$ cat src/rtl/alu_writeback_stage.sv
// ALU result commit stage: CPSR flag commit plus a 2-entry register-file write-back FIFO.
// Optional FP sticky flag accumulator enabled by defining ALU_WB_STICKY_FP_EN.
module alu_writeback_stage #(
   parameter int WIDTH = 16,
   parameter int RD_W  = 4
) (
   input  logic             clk,
   input  logic             rst,
   input  logic             in_valid,
   output logic             in_ready,
   input  logic [WIDTH-1:0] in_result,
   input  logic [6:0]       in_flags,
   input  logic [RD_W-1:0]  in_rd,
   input  logic             in_write_rd,
   input  logic             in_set_flags,
   input  logic             in_fp,
   output logic             wb_valid,
   input  logic             wb_ready,
   output logic [RD_W-1:0]  wb_rd,
   output logic [WIDTH-1:0] wb_data,
   output logic [6:0]       cpsr,
`ifdef ALU_WB_STICKY_FP_EN
   output logic [2:0]       fp_sticky,
   input  logic             sticky_clr,
`endif
   output logic [15:0]      retire_cnt
);

   logic [1:0]       count;
   logic             wr_ptr;
   logic             rd_ptr;
   logic [RD_W-1:0]  rd_mem   [2];
   logic [WIDTH-1:0] data_mem [2];
   logic             accept;
   logic             push;
   logic             pop;

   // Ready depends only on the registered occupancy, never on wb_ready,
   // so a full FIFO refuses flags-only work too and CPSR stays in order.
   assign in_ready = (count < 2'd2);
   assign accept   = in_valid && in_ready;
   assign push     = accept && in_write_rd;
   assign wb_valid = (count != 2'd0);
   assign pop      = wb_valid && wb_ready;
   assign wb_rd    = rd_mem[rd_ptr];
   assign wb_data  = data_mem[rd_ptr];

   always_ff @(posedge clk) begin
      if (rst) begin
         count      <= 2'd0;
         wr_ptr     <= 1'b0;
         rd_ptr     <= 1'b0;
         cpsr       <= 7'b0;
         retire_cnt <= 16'd0;
         for (int i = 0; i < 2; i++) begin
            rd_mem[i]   <= '0;
            data_mem[i] <= '0;
         end
      end else begin
         if (push) begin
            rd_mem[wr_ptr]   <= in_rd;
            data_mem[wr_ptr] <= in_result;
            wr_ptr           <= ~wr_ptr;
         end
         if (pop) begin
            rd_ptr     <= ~rd_ptr;
            retire_cnt <= retire_cnt + 16'd1;
         end
         case ({push, pop})
            2'b10:   count <= count + 2'd1;
            2'b01:   count <= count - 2'd1;
            default: count <= count;
         endcase
         // FP-only status bits are forced clear for integer operations.
         if (accept && in_set_flags)
            cpsr <= {(in_fp ? in_flags[6:4] : 3'b000), in_flags[3:0]};
      end
   end

`ifdef ALU_WB_STICKY_FP_EN
   always_ff @(posedge clk) begin
      if (rst) begin
         fp_sticky <= 3'b000;
      end else if (accept && in_fp) begin
         fp_sticky <= (sticky_clr ? 3'b000 : fp_sticky) | in_flags[6:4];
      end else if (sticky_clr) begin
         fp_sticky <= 3'b000;
      end
   end
`endif

endmodule

$ cat config.mk
export PLATFORM = ihp-sg13g2
export DESIGN_NAME = alu_writeback_stage
export DESIGN_NICKNAME = d
export VERILOG_FILES = /design/src/rtl/alu_writeback_stage.sv
export SDC_FILE = /design/constraint.sdc
export NUM_CORES = 1
export LEC_CHECK = 0
export BUFFER_PORTS_ARGS = -buffer_cell sg13g2_buf_2
export CAP_MARGIN = 15
export CELL_PAD_IN_SITES_DETAIL_PLACEMENT = 0
export CELL_PAD_IN_SITES_GLOBAL_PLACEMENT = 1
export CORE_MARGIN = 30
export CORE_UTILIZATION = 38
export DETAILED_ROUTE_END_ITERATION = 10
export GPL_TIMING_DRIVEN = 0
export PLACE_DENSITY = 0.74
export SYNTH_ARGS = -nofsm -noshare
export SYNTH_HDL_FRONTEND = slang
export SYNTH_SLANG_ARGS = --single-unit
$ cat constraint.sdc
create_clock -name clk -period 1.1 [get_ports clk]
set_clock_uncertainty 0.15 [all_clocks]
set_input_delay 0.11 -clock clk [delete_from_list [all_inputs] [get_ports clk]]
set_output_delay 0.11 -clock clk [all_outputs]
set_load 0.1 [all_outputs]
==> metrics.log <==
[metrics] cell with the most instances after synthesis: nand2_1
[metrics] number of vias per cell after detailed routing: 5.02
[metrics] number of global-route vias before repair: 3380
[metrics] GRT Resource Usage Total: 5.93%
[metrics] number of max-fanout violations in the final report: 1
[metrics] wire length of the first global-routing pass: 22400 um
[metrics] highest attainable clock frequency: around 770 MHz
[metrics] NumNets Final: 654
[metrics] Synth Area per Inst: roughly 16 um2
[metrics] worst-case setup slack after placement: -550 ps
[metrics] total clock buffers created by CTS: 17
[metrics] Total Wirelength: 15100 um
[metrics] maximum number of pins on one net before global-route repair: 17
[metrics] num ports: 79
[metrics] Die Outline Area: 34100 um2
[metrics] maximum resistive drop on vdd: 9.88 mV
[metrics] number of standard cells in the layout, taps in and fillers out: 633
[metrics] clock buffer depth: 2
[metrics] initial core utilization: 39.2%
[metrics] sort of element at the start of the critical path: flop
[metrics] biggest fanout along the worst timing path: 8
[metrics] distinct cell type count of the synthesized netlist: 28
[metrics] via count: 3180
[metrics] placement row count: 32
[metrics] power after layout: between 6000 and 7000 uW
[metrics] count of state elements after synthesis: 68
[metrics] Cells after DPL: 533
[metrics] Fin Setup TNS: -4050 ps
[metrics] required time of the critical path: 840 ps
[metrics] WHS: -1.35 ps
[metrics] level count of the clock H-tree: 4
[metrics] cell internal power dissipation: 4940 uW
[metrics] die width: around 180 um
[metrics] pin slew with the least headroom to its limit: around 220 ps
[metrics] failing checks: hold timing, fanout limit, setup timing
[metrics] number of diodes: 0
[metrics] final critical-path required period: 1300 ps
[metrics] Synth-to-Final Area Change: 68.0%
[metrics] detail-routed net length per standard cell: ~24 um
[metrics] part of the total power dissipated in sequential elements: 56.6%
[metrics] placer congestion estimate: 0.521
[metrics] most frequent cells after synthesis: nand2_1, dfrbpq_1, o21ai_1
[metrics] number of port buffers: 78
[metrics] number of sinks on the clock net: 68
[metrics] status: finished, violations left
[metrics] Slew headroom: roughly nine tenths
[metrics] buffer cell driving the clock tree root: buf_4
[metrics] count of final hold-check violations: 1
[metrics] cell area after technology mapping: 5900 um2
[metrics] DRC marker count from the first detailed-route iteration: 90
[metrics] worst-skew pair later-pin latency: 340 ps
[metrics] cell area power density: around 600 nW/um2
[metrics] area of the core: 15000 um2
[metrics] final setup violation count: 40
[metrics] critical path data arrival time: 1040 ps
[metrics] fraction of final layout cells with drive strength greater than 1: 32.1%
[metrics] switching power as a share of total power: 19.0%
[metrics] worst setup path class: reg2out
[metrics] post-detail-place hpwl: 10500 um
[metrics] ANT nets after route: 0
[metrics] commonest register cell after synthesis: dfrbpq_1
[metrics] worst hold path class: in2reg
[metrics] total of fill cells in the finished design: 749
[metrics] clock tree from TritonCTS: done
[metrics] first-pass detailed-route iteration total: 4
[metrics] Comb pwr share: approximately an eighth
[metrics] remaining global-route overflow: 0
[metrics] setup repair after global routing missed its margin: true
[metrics] switching power total: 1160 uW
[metrics] yosys synthesis warning count: 1
[metrics] share of power burned in the clock network: 31.0%
[metrics] leading area contributor after synthesis: dfrbpq_1
[metrics] remaining routing DRC violations: 0
[metrics] number of tap cells inserted: 0
[metrics] period utilisation layout: 119%
[metrics] fraction of synthesized cell area taken by the top area cell type: a little under three fifths
[metrics] initial antenna violation count: 0
[metrics] Seq/Total Area, Yosys: 56.5%
[metrics] final worst setup slack: -204 ps
[metrics] endpoint type of the worst setup path: output pin
[metrics] Chip Height: 185 um
[metrics] Max Transition Viols Final: 0
[metrics] maximum capacitance violations: 0
[metrics] register clock-pin slew on the reported worst setup and hold paths: 40 ps
[metrics] main area contributors after synthesis: dfrbpq_1, o21ai_1, nand2_1
[metrics] cells after synthesis: 369
[metrics] total leakage power: 0.413 uW
==> area by class of cell <==
cell class,count,area (um2),share of cell area [%]
sequential,68,3360,33.9
timing repair buffer,168,2690,27.2
multi-input combinational,247,2390,24.1
tie,68,494,4.98
clock buffer,20,414,4.17
buffer,21,328,3.31
inverter,29,171,1.72
clock inverter,12,65.3,0.659
==> metrics by stage <==
step | hold slack, ps | instance area, um2 | util, %
floorplan | 55.6 | 6440 | -
global placement | 128 | 7150 | 47.5
detailed placement | 133 | 7280 | 48.4
CTS | 5.96 | 9310 | 61.9
global route | 3.66 | 9910 | 65.9
finish | -1.35 | 9910 | 65.9
==> worst paths after layout <==
path | from | endpoint | slack, ps | depth (start not counted)
max | flop | wb_data[1] | -200 | 5
min | in_valid | cpsr[4] | -1 | 5
max reg2reg | retire_cnt[4] | retire_cnt[13] | -90 | 5
min reg2reg | cpsr[6] | cpsr[6] | 150 | 2
==> layout by cell type (no fill, tap or decap), types with 2 or more instances in the layout <==
cell | Yosys | routed
or3_1 | 3 | 3
a21oi_1 | 16 | 15
nor2_2 | 0 | 2
nand2_2 | 0 | 30
nor4_2 | 1 | 5
nor2b_1 | 3 | 3
nor2_1 | 16 | 14
buf_16 | 0 | 11
buf_2 | 2 | 63
o21ai_1 | 68 | 68
xnor2_1 | 10 | 10
nand4_1 | 5 | 5
tiehi | 1 | 68
dfrbpq_2 | 0 | 14
or2_1 | 2 | 2
inv_1 | 29 | 40
dfrbpq_1 | 68 | 54
nor3_2 | 1 | 4
nand2b_1 | 22 | 22
and2_1 | 2 | 2
nand2_1 | 77 | 47
buf_8 | 1 | 62
dlygate4sd3_1 | 0 | 34
buf_4 | 1 | 9
buf_1 | 20 | 30
nand3_1 | 7 | 7
==> state kept, by name, indices dropped and copies added (netlist names), named ones only <==
| name | cells |
|---|---|
| rd_ptr | 1 |
| cpsr | 7 |
| wr_ptr | 1 |
| data_mem | 32 |
| rd_mem | 8 |
| retire_cnt | 16 |
| count | 2 |
==> power by group through the flow <==
stage,clock network (uW),registers [uW],logic (uW)
after floorplan,0,3520,292
after global placement,0,3480,463
after detailed placement,0,3480,484
after CTS,1930,3450,689
after global routing,2030,3450,797
final,1890,3450,753
==> routing by layer <==
layer	vias up	wire (um)	share of wire, %	track usage, %
Metal3	33	6450	43	9.32
Metal5	-	0	0	0
Metal2	1437	8520	56	15.0
Metal4	0	119	0.79	0
Metal1	1710	-	-	-
==> timing repair <==
item / CTS / global route
hold buffers: 32 / 2
endpoints found under the hold margin: 51 / 1
endpoints found under the setup margin: 87 / 82
gates cloned: 0 / 0
gates resized for setup: 133 / 61
pin swaps: 26 / 33
setup buffers: 25 / 13
==> cell families after synthesis <==
| family | synth area share, % |
|---|---|
| AO/OA/AOI/OAI | 13.1 |
| XOR/XNOR | 2.71 |
| AND/OR/NAND/NOR | 21.5 |
| flip-flops | 56.5 |
| other | 0.123 |
| buffers and inverters | 6.09 |
==> critical path, stage by stage, from the launching register on <==
cell and delay [ps]:
dfrbpq_2 240, buf_8 110, buf_16 70, nand2_1 50, o21ai_1 80, buf_8 150
Note: power is estimated with default switching activity, not from simulation.
